==> config.mk <==
export PLATFORM = ihp-sg13g2
export DESIGN_NAME = systolic_feeder
export DESIGN_NICKNAME = d
export VERILOG_FILES = /design/src/rtl/systolic_pkg.sv /design/src/rtl/skew_line.sv /design/src/rtl/systolic_feeder.sv
export SDC_FILE = /design/constraint.sdc
export NUM_CORES = 1
export LEC_CHECK = 0
export BUFFER_PORTS_ARGS = -buffer_cell sg13g2_buf_4
export CAP_MARGIN = 20
export CELL_PAD_IN_SITES_DETAIL_PLACEMENT = 0
export CELL_PAD_IN_SITES_GLOBAL_PLACEMENT = 1
export CORE_UTILIZATION = 43
export CTS_CLUSTER_SIZE = 4
export DETAILED_ROUTE_END_ITERATION = 16
export PLACE_DENSITY_LB_ADDON = 0.1
export SETUP_SLACK_MARGIN = 0.2
export SKIP_LAST_GASP = 1
export SYNTH_ARGS = -nofsm -noshare
export SYNTH_HDL_FRONTEND = slang
export SYNTH_SLANG_ARGS = --single-unit
==> constraint.sdc <==
create_clock -name clk_in -period 7.8 [get_ports clk_in]
set_input_delay 0.39 -clock clk_in [delete_from_list [all_inputs] [get_ports clk_in]]
set_output_delay 0.39 -clock clk_in [all_outputs]
set_load 0.01 [all_outputs]
==> src/rtl/systolic_pkg.sv <==
// Shared types and sizing helpers for the systolic array input feeder.
package systolic_pkg;

    typedef enum logic [2:0] {
        IDLE,
        LOAD_W,
        STREAM,
        DRAIN,
        DONE
    } feeder_state_t;

    localparam int unsigned DEF_ROW = 4;
    localparam int unsigned DEF_COL = 4;

    // Counter width able to hold 0..n-1, never narrower than one bit.
    function automatic int unsigned cnt_width(input int unsigned n);
        return (n <= 1) ? 1 : $clog2(n);
    endfunction

    localparam int unsigned BEAT_W = cnt_width(DEF_ROW * DEF_COL);

endpackage

==> src/rtl/skew_line.sv <==
// Fixed-depth registered delay line carrying a data word and its enable.
module skew_line #(
    parameter int WIDTH = 8,
    parameter int DEPTH = 1
) (
    input  logic             i_clk,
    input  logic             i_rst,
    input  logic             i_en,
    input  logic [WIDTH-1:0] i_data,
    output logic             o_en,
    output logic [WIDTH-1:0] o_data
);

    logic [DEPTH-1:0] r_en;
    logic [WIDTH-1:0] r_data [DEPTH];

    always_ff @(posedge i_clk or posedge i_rst) begin
        if (i_rst) begin
            r_en <= '0;
            for (int unsigned i = 0; i < DEPTH; i++) begin
                r_data[i] <= '0;
            end
        end else begin
            r_en[0]   <= i_en;
            r_data[0] <= i_data;
            for (int unsigned i = 1; i < DEPTH; i++) begin
                r_en[i]   <= r_en[i-1];
                r_data[i] <= r_data[i-1];
            end
        end
    end

    assign o_en   = r_en[DEPTH-1];
    assign o_data = r_data[DEPTH-1];

endmodule

==> src/rtl/systolic_feeder.sv <==
// Systolic array input driver: column-wise weight load, then row-skewed
// feature streaming with matching per-row enables.
module systolic_feeder
    import systolic_pkg::*;
#(
    parameter int WIDTH = 8,
    parameter int ROW   = 4,
    parameter int COL   = 4,
    parameter int CNT_W = 16
) (
    input  logic                 clk_in,
    input  logic                 rst_in,
    input  logic                 start_in,
    input  logic [CNT_W-1:0]     num_vec_in,
    input  logic                 w_valid_in,
    output logic                 w_ready_out,
    input  logic [WIDTH-1:0]     w_data_in,
    input  logic                 f_valid_in,
    output logic                 f_ready_out,
    input  logic [ROW*WIDTH-1:0] f_data_in,
    output logic                 ctrl_out,
    output logic [COL-1:0]       weight_en_out,
    output logic [COL*WIDTH-1:0] weight_data_out,
    output logic [ROW*WIDTH-1:0] feature_out,
    output logic [ROW-1:0]       in_en_out,
    output logic                 busy_out,
    output logic                 done_out
);

    localparam int unsigned BW = cnt_width(ROW * COL);
    localparam int unsigned CW = cnt_width(COL);
    localparam int unsigned DW = cnt_width(ROW);

    feeder_state_t r_state;
    feeder_state_t w_next;

    logic [BW-1:0]        r_beat;
    logic [DW-1:0]        r_drain;
    logic [CNT_W-1:0]     r_num_vec;
    logic [CNT_W-1:0]     r_vcnt;
    logic                 r_ctrl;
    logic [COL-1:0]       r_wen;
    logic [COL*WIDTH-1:0] r_wdata;

    logic          w_w_acc;
    logic          w_f_acc;
    logic          w_last_beat;
    logic          w_last_vec;
    logic          w_last_drain;
    logic [CW-1:0] w_col;

    assign w_ready_out  = (r_state == LOAD_W);
    assign f_ready_out  = (r_state == STREAM);
    assign w_w_acc      = w_valid_in & w_ready_out;
    assign w_f_acc      = f_valid_in & f_ready_out;
    assign w_last_beat  = (r_beat == BW'(ROW * COL - 1));
    assign w_last_vec   = (r_vcnt == r_num_vec - CNT_W'(1));
    assign w_last_drain = (r_drain == DW'(ROW - 1));
    assign w_col        = CW'(int'(r_beat) / ROW);

    always_ff @(posedge clk_in or posedge rst_in) begin
        if (rst_in) begin
            r_state <= IDLE;
            r_ctrl  <= 1'b0;
        end else begin
            r_state <= w_next;
            r_ctrl  <= (w_next == LOAD_W);
        end
    end

    always_comb begin
        w_next = r_state;
        case (r_state)
            IDLE:    if (start_in) w_next = LOAD_W;
            LOAD_W:  if (w_w_acc && w_last_beat) w_next = (r_num_vec == '0) ? DONE : STREAM;
            STREAM:  if (w_f_acc && w_last_vec) w_next = DRAIN;
            DRAIN:   if (w_last_drain) w_next = DONE;
            DONE:    w_next = IDLE;
            default: w_next = IDLE;
        endcase
    end

    always_ff @(posedge clk_in or posedge rst_in) begin
        if (rst_in) begin
            r_beat    <= '0;
            r_drain   <= '0;
            r_num_vec <= '0;
            r_vcnt    <= '0;
        end else begin
            if (r_state == IDLE && start_in) begin
                r_num_vec <= num_vec_in;
                r_vcnt    <= '0;
            end
            if (w_w_acc) begin
                r_beat <= w_last_beat ? '0 : r_beat + 1'b1;
            end
            if (w_f_acc) begin
                r_vcnt <= r_vcnt + 1'b1;
            end
            if (r_state == DRAIN) begin
                r_drain <= w_last_drain ? '0 : r_drain + 1'b1;
            end
        end
    end

    // Weight outputs are a one-cycle echo of the accepted beat, zero otherwise.
    always_ff @(posedge clk_in or posedge rst_in) begin
        if (rst_in) begin
            r_wen   <= '0;
            r_wdata <= '0;
        end else begin
            r_wen   <= '0;
            r_wdata <= '0;
            if (w_w_acc) begin
                r_wen[w_col]                  <= 1'b1;
                r_wdata[w_col*WIDTH +: WIDTH] <= w_data_in;
            end
        end
    end

    for (genvar r = 0; r < ROW; r++) begin : g_row
        logic [WIDTH-1:0] w_lane;

        assign w_lane = w_f_acc ? f_data_in[r*WIDTH +: WIDTH] : '0;

        skew_line #(
            .WIDTH (WIDTH),
            .DEPTH (r + 1)
        ) u_skew (
            .i_clk  (clk_in),
            .i_rst  (rst_in),
            .i_en   (w_f_acc),
            .i_data (w_lane),
            .o_en   (in_en_out[r]),
            .o_data (feature_out[r*WIDTH +: WIDTH])
        );
    end

    assign ctrl_out        = r_ctrl;
    assign weight_en_out   = r_wen;
    assign weight_data_out = r_wdata;
    assign busy_out        = (r_state != IDLE);
    assign done_out        = (r_state == DONE);

endmodule

Yosys cells after proc, flatten, opt, wreduce, memory -nomap -nowiden
Cells that the tools add are included.
{"block": "word_totals", "register_bits": 168, "latchBits": 0, "mem_bits_rw": 0, "mem_bits_ro": 0, "input_bits": 61, "out_inout_bits": 77, "mem_count": 0}
{"block": "op_classes", "n_addsub": 5, "n_mul": 0, "div": 0, "magnitude_cmp": 2, "eq_ne": 8, "shift": 2, "muxes": 18, "bitwise_logic": 3, "n_reduce_logical": 8}
{"operator": "$neg A5 Y34", "n": 1}
{"operator": "$shift A8 B34 Y32 const A", "n": 1}
{"operator": "$shiftx A8 B34 Y32", "n": 1}
{"operator": "$and A32 B32 Y32", "n": 1}
{"operator": "$mux W16", "n": 2}
{"operator": "$mux W32", "n": 1}
{"operator": "$mux W8", "n": 4}
{"operator": "$add A16 B1 Y16 const B", "n": 1}
{"operator": "$eq A16 B16 Y1", "n": 1}
{"operator": "$logic_not A16 Y1", "n": 1}
{"operator": "$sub A16 B1 Y16 const B", "n": 1}
{"operator": "$mux W3", "n": 5}
{"operator": "$pmux W3 S4", "n": 1}
{"operator": "$mux W4", "n": 2}
{"operator": "$eq A3 B1 Y1 const B", "n": 2}
{"operator": "$eq A3 B2 Y1 const B", "n": 2}
{"operator": "$add A4 B1 Y4 const B", "n": 1}
{"operator": "$eq A4 B4 Y1 const B", "n": 1}
{"operator": "$logic_and A1 B1 Y1", "n": 4}
{"operator": "$eq A3 B3 Y1 const B", "n": 1}
{"operator": "$logic_not A3 Y1", "n": 1}
{"operator": "$lt A2 B3 Y1 const B", "n": 1}
{"operator": "$reduce_bool A3 Y1", "n": 1}
{"operator": "$add A2 B1 Y2 const B", "n": 1}
{"operator": "other kinds (7)", "n": 8}

Depth between registers and ports, before layout
Gate-level depths: netlist of run 1.
{"block": "logic_depth", "word_depth": 6, "mapped_depth": 8, "ltp_nobuf": 7}

Hierarchy
From an unflattened synthesis of run 1, not the netlist that was laid out.
{"block": "hier_totals", "cells_unflattened": 484, "area_unflattened_um2": 11412.4}
{"mod": "systolic_feeder", "n_inst": 1, "cells_per_inst": 366, "area_per_inst_um2": 6800.2, "seq_area_each_um2": 3821.1}
{"mod": "skew_line at g_row[3].u_skew", "n_inst": 1, "cells_per_inst": 45, "area_per_inst_um2": 1828.9, "seq_area_each_um2": 1763.6}
{"mod": "skew_line at g_row[2].u_skew", "n_inst": 1, "cells_per_inst": 36, "area_per_inst_um2": 1388.0, "seq_area_each_um2": 1322.7}
{"mod": "skew_line at g_row[1].u_skew", "n_inst": 1, "cells_per_inst": 27, "area_per_inst_um2": 947.1, "seq_area_each_um2": 881.8}
{"mod": "skew_line at g_row[0].u_skew", "n_inst": 1, "cells_per_inst": 10, "area_per_inst_um2": 448.2, "seq_area_each_um2": 440.9}

Worst setup path before layout of run 1
OpenSTA, ideal clock, no wires.
{"block": "synth_path", "path_kind": "register -> register", "from": "reg r_vcnt[0]", "to": "reg r_vcnt[13]", "arrival_ps": 1170, "required_ps": 7672, "path_slack_ps": 6501, "stages_incl_launch_ff": 9, "period_less_slack_ps": 1299, "cell_sequence": "dfrbpq_1 -> and4_1 -> buf_8 -> and4_1 -> buf_8 -> and3_2 -> nand3_1 -> xor2_1 -> o21ai_1"}
{"block": "synth_via", "elab_chain_len": 2}
{"item": "from (decl)", "line_no": "systolic_feeder.sv:40", "rtl": "logic [CNT_W-1:0] r_vcnt;"}
{"item": "from (signal assigned)", "line_no": "systolic_feeder.sv:98", "rtl": "r_vcnt <= r_vcnt + 1'b1;"}
{"item": "$add A16 B1 Y16", "line_no": "systolic_feeder.sv:98"}
{"item": "$mux W16", "line_no": "systolic_feeder.sv:97", "rtl": "if (w_f_acc) begin"}
No other way between the ends.
A chain may end at the register's enable or synchronous reset.

==> impl_metrics.env, run 1 <==
export IMPL_first_pass_iters=4
export IMPL_synth_top_cell_by_area="dfrbpq_1"
export IMPL_grt_overflow_total=0
export IMPL_crit_arrival_ns=1.82
export IMPL_nets=726
export IMPL_dp_hpwl_um=13680
export IMPL_relSlewSlack=0.8764
export IMPL_synth_xor_area_share=0.03108
export IMPL_fmax_mhz=614.6
export IMPL_min_path_cells=2
export IMPL_drv_fanout=1
export IMPL_grt_pass1_wl_um=28160
export IMPL_p_leak_nw=810.6
export IMPL_syn_cell_area_mm2=0.01121
export IMPL_routed_wl_um=17920
export IMPL_portBuffers=137
export IMPL_violations="fanout limit"
export IMPL_die_w_um=196.4
export IMPL_post_cts_repair_setup_buffers=0
export IMPL_synth_comb_area_leader="simple AND/OR/NAND/NOR gates"
export IMPL_status="finished with violations"
export IMPL_rows=42
export IMPL_fin_worst_skew_ns=0.006680
export IMPL_whs_ns=0.1665
export IMPL_track_usage=0.06435
export IMPL_power_density_mw_per_mm2=170.0
export IMPL_syn_to_final_growth_pct=30.50
export IMPL_drv_cap=0
export IMPL_ff2ff_setup_slack_ns=6.24
export IMPL_finalSetupViolCount=0
export IMPL_clk_latency_ns=0.37
export IMPL_wl_per_cell_um=26.95
export IMPL_vias=3724
export IMPL_final_setup_tns_ns=0
export IMPL_synth_common_cells="dfrbpq_1 (162), and2_1 (74), buf_1 (36)"
export IMPL_finalCriticalPeriod_ns=1.627
export IMPL_syn_nets=540
export IMPL_cts_path_max_buffers=3
export IMPL_viasPerCell=5.600
export IMPL_ys_dominant_reg_cell="dfrbpq_1"
export IMPL_hold_class="input pin to flop"
export IMPL_dieArea_mm2=0.03859
export IMPL_r2r_cells=9
export IMPL_cp_required_ns=7.99
export IMPL_antenna_cells=0
export IMPL_synthMuxAreaShare=0.03238
export IMPL_clk_pin_slew_ns=0.02
export IMPL_synthSimpleGateAreaFrac=0.1423
export IMPL_htree_levels=5
export IMPL_ys_seq_elements=162
export IMPL_core_mm2=0.02553
export IMPL_ant_nets=0
export IMPL_worst_pin_slew_ns=0.3100
export IMPL_numCtsBuffers=49
export IMPL_grt_pass1_vias=4005
export IMPL_crit_path_max_fanout=8
export IMPL_fin_crit_sh=0.2086
export IMPL_synth_compound_area_share=0.04386
export IMPL_grt_max_degree=17
export IMPL_gp_congestion=0.5341
export IMPL_rsz0062_at_grt="false"
export IMPL_syn_inst=479
export IMPL_layout_drive_gt1_share=0.2917
export IMPL_start_util=0.4390
export IMPL_final_max_slew_viol_count=0
export IMPL_startpoint_type="input pin"
export IMPL_die_y_um=196.4
export IMPL_drt_iter0_markers=141
export IMPL_cts_sinks=162
export IMPL_tapCellCount=0
export IMPL_yosysMostFrequentCell="dfrbpq_1"
export IMPL_hold_viol_final=0
export IMPL_yosys_warnings=1
export IMPL_holdBufCountCts=0
export IMPL_critPathCaptureType="asynchronous set/reset pin"
export IMPL_antenna_found_initial=0
export IMPL_ios=138
export IMPL_ir_drop_mv=1.850
export IMPL_syn_avg_cell_area_um2=23.40
export IMPL_cts_resized_gates=0
export IMPL_synth_distinct_cells=33
export IMPL_cts_root_buf="buf_8"
export IMPL_crit_type="input pin to asynchronous set/reset pin"
export IMPL_cts_tree="done"
export IMPL_synth_area_top_cells="dfrbpq_1 (71%), and2_1 (6.0%), mux2_1 (3.2%)"
export IMPL_post_route_drc_count=0
export IMPL_seq_area_frac_synth=0.7081
export IMPL_synth_top_cell_area_share=0.7081
==> state kept, by name (all words and copies together) (netlist names) <==
signal,cells
g_row.u_skew.r_data,48
g_row.u_skew.o_data,32
weight_data_out,32
r_num_vec,16
r_vcnt,16
g_row.u_skew.r_en,4
r_beat,4
weight_en_out,4
r_state,3
r_drain,2
ctrl_out,1
==> worst paths after layout <==
path,to,from
setup / recovery,g_row[3].u_skew.r_data[27],rst_in
hold / removal,g_row[2].u_skew.r_data[22],f_data_in[22]
setup reg to reg,r_vcnt[4],r_state[1]
hold reg to reg,g_row[1].u_skew.o_data[5],g_row[1].u_skew.r_data[13]
max in group clk_in,r_vcnt[4],r_state[1]
min in group asynchronous,g_row[2].u_skew.o_data[4],rst_in
==> cell families (layout without fill, tap and decap cells) <==
kind of cell / after synthesis / after routing
simple gates: 164 / 164
flops: 162 / 162
buf+inv: 59 / 245
compound gates: 50 / 50
xor+xnor: 24 / 24
mux: 20 / 20
==> worst max-delay path: stages <==
cell and delay (ns):
buf_4 0.05, inv_1 0.11, buf_1 0.22, buf_1 0.21, buf_1 0.18, buf_1 0.20, buf_1 0.21, buf_1 0.25
==> cell type report <==
cell class / instances / area [um2]
Multi-Input combinational cell: 258 / 2798
Clock buffer: 49 / 1504
Inverter: 14 / 76.20
Fill cell: 1268 / 10900
Timing Repair Buffer: 180 / 2301
Sequential cell: 162 / 7936
Clock inverter: 2 / 10.89
==> power breakdown <==
group	switching [mW]	internal, mW
Clock	0.260	0.608
Combinational	0.121	0.153
Sequential	0.0617	1.28
Total	0.443	2.04
==> stage by stage <==
stage / utilization / std cells / power (mW) / instance area (um2) / setup WS (ns)
6_report: 0.5729 / 665 / 2.486 / 14630 / 6.173
5_1_grt: 0.5729 / 665 / 2.578 / 14630 / 6.023
4_1_cts: 0.5729 / 665 / 2.502 / 14630 / 6.138
3_5_place_dp: 0.5136 / 614 / 1.631 / 13110 / 5.762
3_3_place_gp: 0.5136 / 614 / 1.627 / 13110 / 5.817
2_1_floorplan: - / 479 / 1.522 / 11210 / 4.446
==> cells in the final DEF (no fill, tap or decap), types with 2 or more instances in the layout <==
cell type	netlist	routed
a21o_1	3	3
a21oi_1	10	10
a221oi_1	4	4
a22oi_1	3	3
and2_1	74	74
and3_1	4	4
and4_1	6	6
buf_1	36	43
buf_16	0	16
buf_4	2	137
buf_8	3	33
dfrbpq_1	162	162
inv_1	14	16
mux2_1	20	20
nand2_1	19	19
nand2b_1	6	6
nand3_1	9	9
nand4_1	4	4
nor2_1	12	12
nor2b_1	2	2
nor3_1	6	6
nor3_2	3	3
nor4_1	5	5
nor4_2	3	3
o21ai_1	30	30
or2_1	2	2
or3_1	2	2
or4_1	4	4
xnor2_1	18	18
xor2_1	6	6
==> routing by layer <==
metal / vias up / GRT usage / wire (um)
Metal5: - / 0 / 0
Metal4: 0 / 0 / 90
Metal3: 11 / 0.1091 / 8376
Metal2: 1626 / 0.1527 / 9453
Metal1: 2087 / - / -
Power figures use the tool's default switching activity.
==> inputs of run 2 (changes only) <==
clock period = 1.7 ns   (was 7.8 ns; I/O delays follow)
==> run 2 against run 1 <==
Compared with the run above:
- the run still ends with fanout limit unresolved
- final area rose by 7.1%
- hold slack got worse by 0.095 ns
- sequential power rose to 4.6 times the previous value
- register-to-register slack got worse by 6.0 ns
- clock skew fell by 0.0018 ns
- sequential share of layout area fell by 3.6 points
- combinational power rose to 5.0 times the previous value
- cell count rose by 11%
- setup slack got worse by 5.9 ns
- die area did not move
- clock power rose to 4.6 times the previous value
- via count rose by 8.2%
- critical path type is now flop to flop
==> impl_metrics.env, run 2 (synthesis results as in run 1) <==
export IMPL_whs_ns=0.07105
export IMPL_worst_pin_slew_ns=0.2577
export IMPL_regMostFlops="g_row.u_skew.r_data"
export IMPL_hold_class="input pin to asynchronous set/reset pin"
export IMPL_die_y_um=196.4
export IMPL_first_pass_iters=4
export IMPL_grt_pass1_wl_um=30410
export IMPL_drt_iter0_markers=271
export IMPL_hold_viol_final=0
export IMPL_largest_register_ffs=48
export IMPL_start_util=0.4390
export IMPL_fmax_mhz=687.2
export IMPL_ff2ff_setup_slack_ns=0.24
export IMPL_gp_congestion=0.5361
export IMPL_grt_overflow_total=0
export IMPL_r2r_cells=6
export IMPL_fin_crit_sh=0.8560
export IMPL_tapCellCount=0
export IMPL_timing_rr_end="r_state[0]"
export IMPL_critical_path_reg2reg_startpoint="r_num_vec[7]"
export IMPL_final_setup_tns_ns=0
export IMPL_nets=796
export IMPL_grt_pass1_vias=4258
export IMPL_post_route_drc_count=0
export IMPL_drv_cap=0
export IMPL_cts_root_buf="buf_8"
export IMPL_cts_tree="done"
export IMPL_antenna_cells=0
export IMPL_cp_cell_sequence="or4_1 > nor4_2 > xor2_1 > or4_1 > a21o_1 > o21ai_1"
export IMPL_crit_arrival_ns=1.69
export IMPL_ir_drop_mv=12.20
export IMPL_startpoint_type="flop"
export IMPL_final_max_slew_viol_count=0
export IMPL_rsz0062_at_grt="true"
export IMPL_clk_pin_slew_ns=0.03
export IMPL_p_leak_nw=765.8
export IMPL_vias=4028
export IMPL_syn_to_final_growth_pct=39.81
export IMPL_finalCriticalPeriod_ns=1.455
export IMPL_fin_worst_skew_ns=0.004866
export IMPL_utilization=0.6138
export IMPL_relSlewSlack=0.8972
export IMPL_cpPeakStageDelay_ns=0.26
export IMPL_crit_path_max_fanout=7
export IMPL_grt_max_degree=17
export IMPL_dp_hpwl_um=14330
export IMPL_final_common_cell="dfrbpq_1"
export IMPL_finalSetupViolCount=0
export IMPL_totalPowerFinal_mw=11.52
export IMPL_power_density_mw_per_mm2=735.0
export IMPL_viasPerCell=5.480
export IMPL_routed_wl_um=19610
export IMPL_wl_per_cell_um=26.68
export IMPL_path_common_cell="or4_1"
export IMPL_dieArea_mm2=0.03859
export IMPL_core_mm2=0.02553
export IMPL_most_common_layout_cells="dfrbpq_1 (162), buf_4 (138), and2_1 (74)"
export IMPL_portBuffers=137
export IMPL_status="finished with violations"
export IMPL_clk_latency_ns=0.37
export IMPL_ant_nets=0
export IMPL_cp_slowest_cell="or4_1"
export IMPL_violations="fanout limit"
export IMPL_rows=42
export IMPL_drv_fanout=1
export IMPL_cts_sinks=162
export IMPL_crit_type="flop to flop"
export IMPL_die_w_um=196.4
export IMPL_layout_drive_gt1_share=0.2707
export IMPL_critPathCaptureType="flop"
export IMPL_htree_levels=5
export IMPL_antenna_found_initial=0
export IMPL_ios=138
export IMPL_cts_path_max_buffers=3
export IMPL_track_usage=0.06971
export IMPL_cp_required_ns=1.94
export IMPL_numCtsBuffers=49
==> run 2: cell count changes in the layout (fill, tap and decap cells not counted) <==
| cell | previous run | this run |
|---|---|---|
| and4_1 | 6 | 5 |
| and4_2 | 0 | 1 |
| buf_1 | 43 | 53 |
| buf_2 | 0 | 2 |
| buf_4 | 137 | 138 |
| dlygate4sd3_1 | 0 | 57 |
| inv_1 | 16 | 15 |
| inv_4 | 0 | 1 |
==> run 2: cell type report <==
type	count	area (um2)
fill	1209	9859
sequential	162	7936
timing repair buffer	250	3337
multi-input combinational	258	2800
clock buffer	49	1504
inverter	14	81.65
clock inverter	2	10.89
==> run 2: metrics by stage <==
stage               cell area, um2  cells  setup WS [ns]
finish                       15670    735         0.2447
floorplan                    11210    479         0.4015
global route                 15670    735         0.1551
CTS                          15630    730         0.2344
global placement             13180    622         0.3184
detailed placement           13180    622         0.2594
==> run 2: power breakdown <==
part	switching (mW)	internal, mW	total, mW
logic	0.581	0.781	1.36
registers	0.292	5.88	6.17
clock network	1.19	2.79	3.98
total	2.07	9.45	11.5
==> run 2: per-layer routing <==
metal   GRT usage  share of wire  wire [um]  vias to the layer above
Metal5          0              0          0                        -
Metal4          0          0.016        322                        0
Metal3     0.1046           0.42       8282                       49
Metal2     0.1829           0.56      11000                     1752
Metal1          -              -          -                     2227
==> run 2: how the worst max path moves through the flow <==
stage                       from    endpoint  slack, ns  cells after the start
finish              r_num_vec[7]  r_state[0]       0.24                      6
global route        r_num_vec[7]  r_state[0]       0.16                      6
CTS                 r_num_vec[1]  r_state[0]       0.23                      6
detailed placement  r_num_vec[1]  r_state[0]       0.26                      6
global placement    r_num_vec[1]  r_state[0]       0.32                      6
floorplan              r_vcnt[0]  r_vcnt[13]       0.40                      8
==> run 2: worst max-delay path, delay by kind of cell, from the launching register on <==
family | cells | cell delay [ns]
XOR/XNOR | 1 | 0.14
AO/OA/AOI/OAI | 2 | 0.22
AND/OR/NAND/NOR | 3 | 0.72
flip-flops | 1 | 0.24
==> run 2: timing repair <==
action	in CTS	in global routing
endpoints found under the setup margin	0	2
hold buffers	57	0
setup buffers	0	5
endpoints found under the hold margin	82	0
resized for setup	0	1
==> inputs of run 3 (changes only) <==
CORE_UTILIZATION = 45   (was 43)
==> run 3 against run 2 <==
Compared with the run above:
- the flow still finishes with violations (fanout limit)
- cell count down 0.95%
- critical path depth unchanged
- hold slack worse by 0.046 ns
- critical endpoint unchanged
- wire length up 2.3%
- combinational power about the same
- sequential share of layout area up 0.14 points
- sequential power about the same
==> impl_metrics.env, run 3 (synthesis results as in run 1) <==
export IMPL_r2r_cells=6
export IMPL_worst_pin_slew_ns=0.3271
export IMPL_die_w_um=192.8
export IMPL_grt_pass1_vias=4400
export IMPL_path_common_cell="or4_1"
export IMPL_vias=4033
export IMPL_dp_hpwl_um=14660
export IMPL_cp_cell_sequence="or4_1 > nor4_2 > xor2_1 > or4_1 > a21o_1 > o21ai_1"
export IMPL_hold_class="input pin to flop"
export IMPL_multi_input_area_mm2=0.002805
export IMPL_fill_cells=1108
export IMPL_violations="fanout limit"
export IMPL_routed_wl_um=20050
export IMPL_nets=789
export IMPL_clk_pin_slew_ns=0.03
export IMPL_clk_latency_ns=0.37
export IMPL_post_dp_cell_area_mm2=0.01315
export IMPL_register_area_mm2=0.007936
export IMPL_fin_ws_ns=0.2904
export IMPL_cts_root_buf="buf_8"
export IMPL_cp_slowest_cell="or4_1"
export IMPL_regMostFlops="g_row.u_skew.r_data"
export IMPL_finalCriticalPeriod_ns=1.410
export IMPL_largest_register_ffs=48
export IMPL_ir_drop_mv=17.85
export IMPL_timing_rr_end="r_state[0]"
export IMPL_crit_type="flop to flop"
export IMPL_final_max_slew_viol_count=0
export IMPL_crit_arrival_ns=1.65
export IMPL_p_leak_nw=700.1
export IMPL_syn_to_final_growth_pct=39.42
export IMPL_die_y_um=192.8
export IMPL_status="finished with violations"
export IMPL_startpoint="r_num_vec[0]"
export IMPL_wl_per_cell_um=27.55
export IMPL_core_mm2=0.02440
export IMPL_htree_levels=5
export IMPL_critPathCaptureType="flop"
export IMPL_hold_viol_final=0
export IMPL_gp_congestion=0.5495
export IMPL_fin_crit_sh=0.8291
export IMPL_min_path_cells=4
export IMPL_critical_path_reg2reg_startpoint="r_num_vec[0]"
export IMPL_grt_overflow_total=0
export IMPL_numCtsBuffers=49
export IMPL_final_setup_tns_ns=0
export IMPL_ant_nets=0
export IMPL_cpPeakStageDelay_ns=0.30
export IMPL_drt_iter0_markers=199
export IMPL_layout_drive_gt1_share=0.2816
export IMPL_most_common_layout_cells="dfrbpq_1 (162), buf_4 (137), and2_1 (74)"
export IMPL_antenna_cells=0
export IMPL_hold_end="r_vcnt[13]"
export IMPL_portBuffers=137
export IMPL_viasPerCell=5.540
export IMPL_drv_cap=0
export IMPL_cp_required_ns=1.94
export IMPL_cts_tree="done"
export IMPL_rows=41
export IMPL_startpoint_type="flop"
export IMPL_fmax_mhz=709.4
export IMPL_track_usage=0.07503
export IMPL_relSlewSlack=0.8695
export IMPL_stdcell_area_mm2=0.01563
export IMPL_tapCellCount=0
export IMPL_fin_worst_skew_ns=0.009077
export IMPL_ios=138
export IMPL_power_density_mw_per_mm2=737.4
export IMPL_rsz0062_at_grt="false"
export IMPL_post_route_drc_count=0
export IMPL_crit_path_max_fanout=7
export IMPL_start_util=0.4593
export IMPL_utilization=0.6404
export IMPL_dp_slack_ns=0.2191
export IMPL_antenna_found_initial=0
export IMPL_final_common_cell="dfrbpq_1"
export IMPL_drv_fanout=1
export IMPL_cts_path_max_buffers=3
export IMPL_dieArea_mm2=0.03718
export IMPL_first_pass_iters=4
export IMPL_hold_start="start_in"
export IMPL_grt_max_degree=17
export IMPL_cts_sinks=162
export IMPL_finalSetupViolCount=0
export IMPL_grt_pass1_wl_um=31420
export IMPL_ff2ff_setup_slack_ns=0.29
## run 3: cell count changes in the layout (fill, tap and decap cells not counted), sizes merged
cell  previous run  this run
buf            242       235
## run 3: cell type report
| type | instances | area share |
|---|---|---|
| inverter | 14 | 0.005341 |
| sequential | 162 | 0.5079 |
| multi-input combinational | 258 | 0.1795 |
| timing repair buffer | 243 | 0.2103 |
| clock inverter | 2 | 0.0006967 |
| clock buffer | 49 | 0.09626 |
## run 3: what timing repair did
item	in CTS	in global routing
setup endpoints to repair	1	17
endpoints found under the hold margin	81	0
resized for setup	1	4
setup buffers	0	2
pin swaps	0	2
hold buffers	57	0
cloned	0	0
## run 3: worst max-delay path by stage
stage,to,cells after the start
floorplan,r_vcnt[13],8
global placement,r_vcnt[1],7
detailed placement,r_vcnt[6],7
CTS,r_vcnt[13],6
global route,r_state[0],6
finish,r_state[0],6
## run 3: critical path, delay by kind of cell (launching register included)
kind / cells / cell delay [ns]
flip-flops: 1 / 0.23
XOR/XNOR: 1 / 0.12
AND/OR/NAND/NOR: 3 / 0.72
AO/OA/AOI/OAI: 2 / 0.20
## run 3: routing by layer
metal / vias to the layer above / routed length (um) / part of all wire / global-route usage
Metal2: 1790 / 11460 / 0.57 / 0.1954
Metal1: 2215 / - / - / -
Metal3: 28 / 8452 / 0.42 / 0.1125
Metal5: - / 0 / 0 / 0
Metal4: 0 / 136 / 0.0068 / 0.0008391
## run 3: power by group
group          switching, mW  internal [mW]  total, mW
clock                   1.20           2.79       3.99
sequential             0.285           5.88       6.16
combinational          0.588          0.777       1.37
## run 3: per-stage QoR
stage | power, mW | hold slack (ns) | instances
6_report | 11.52 | 0.02527 | 728
5_1_grt | 11.93 | 0.03142 | 728
4_1_cts | 11.60 | 0.05503 | 726
3_5_place_dp | 7.494 | 0.1842 | 618
3_3_place_gp | 7.463 | 0.1837 | 618
2_1_floorplan | 6.946 | 0.1715 | 479
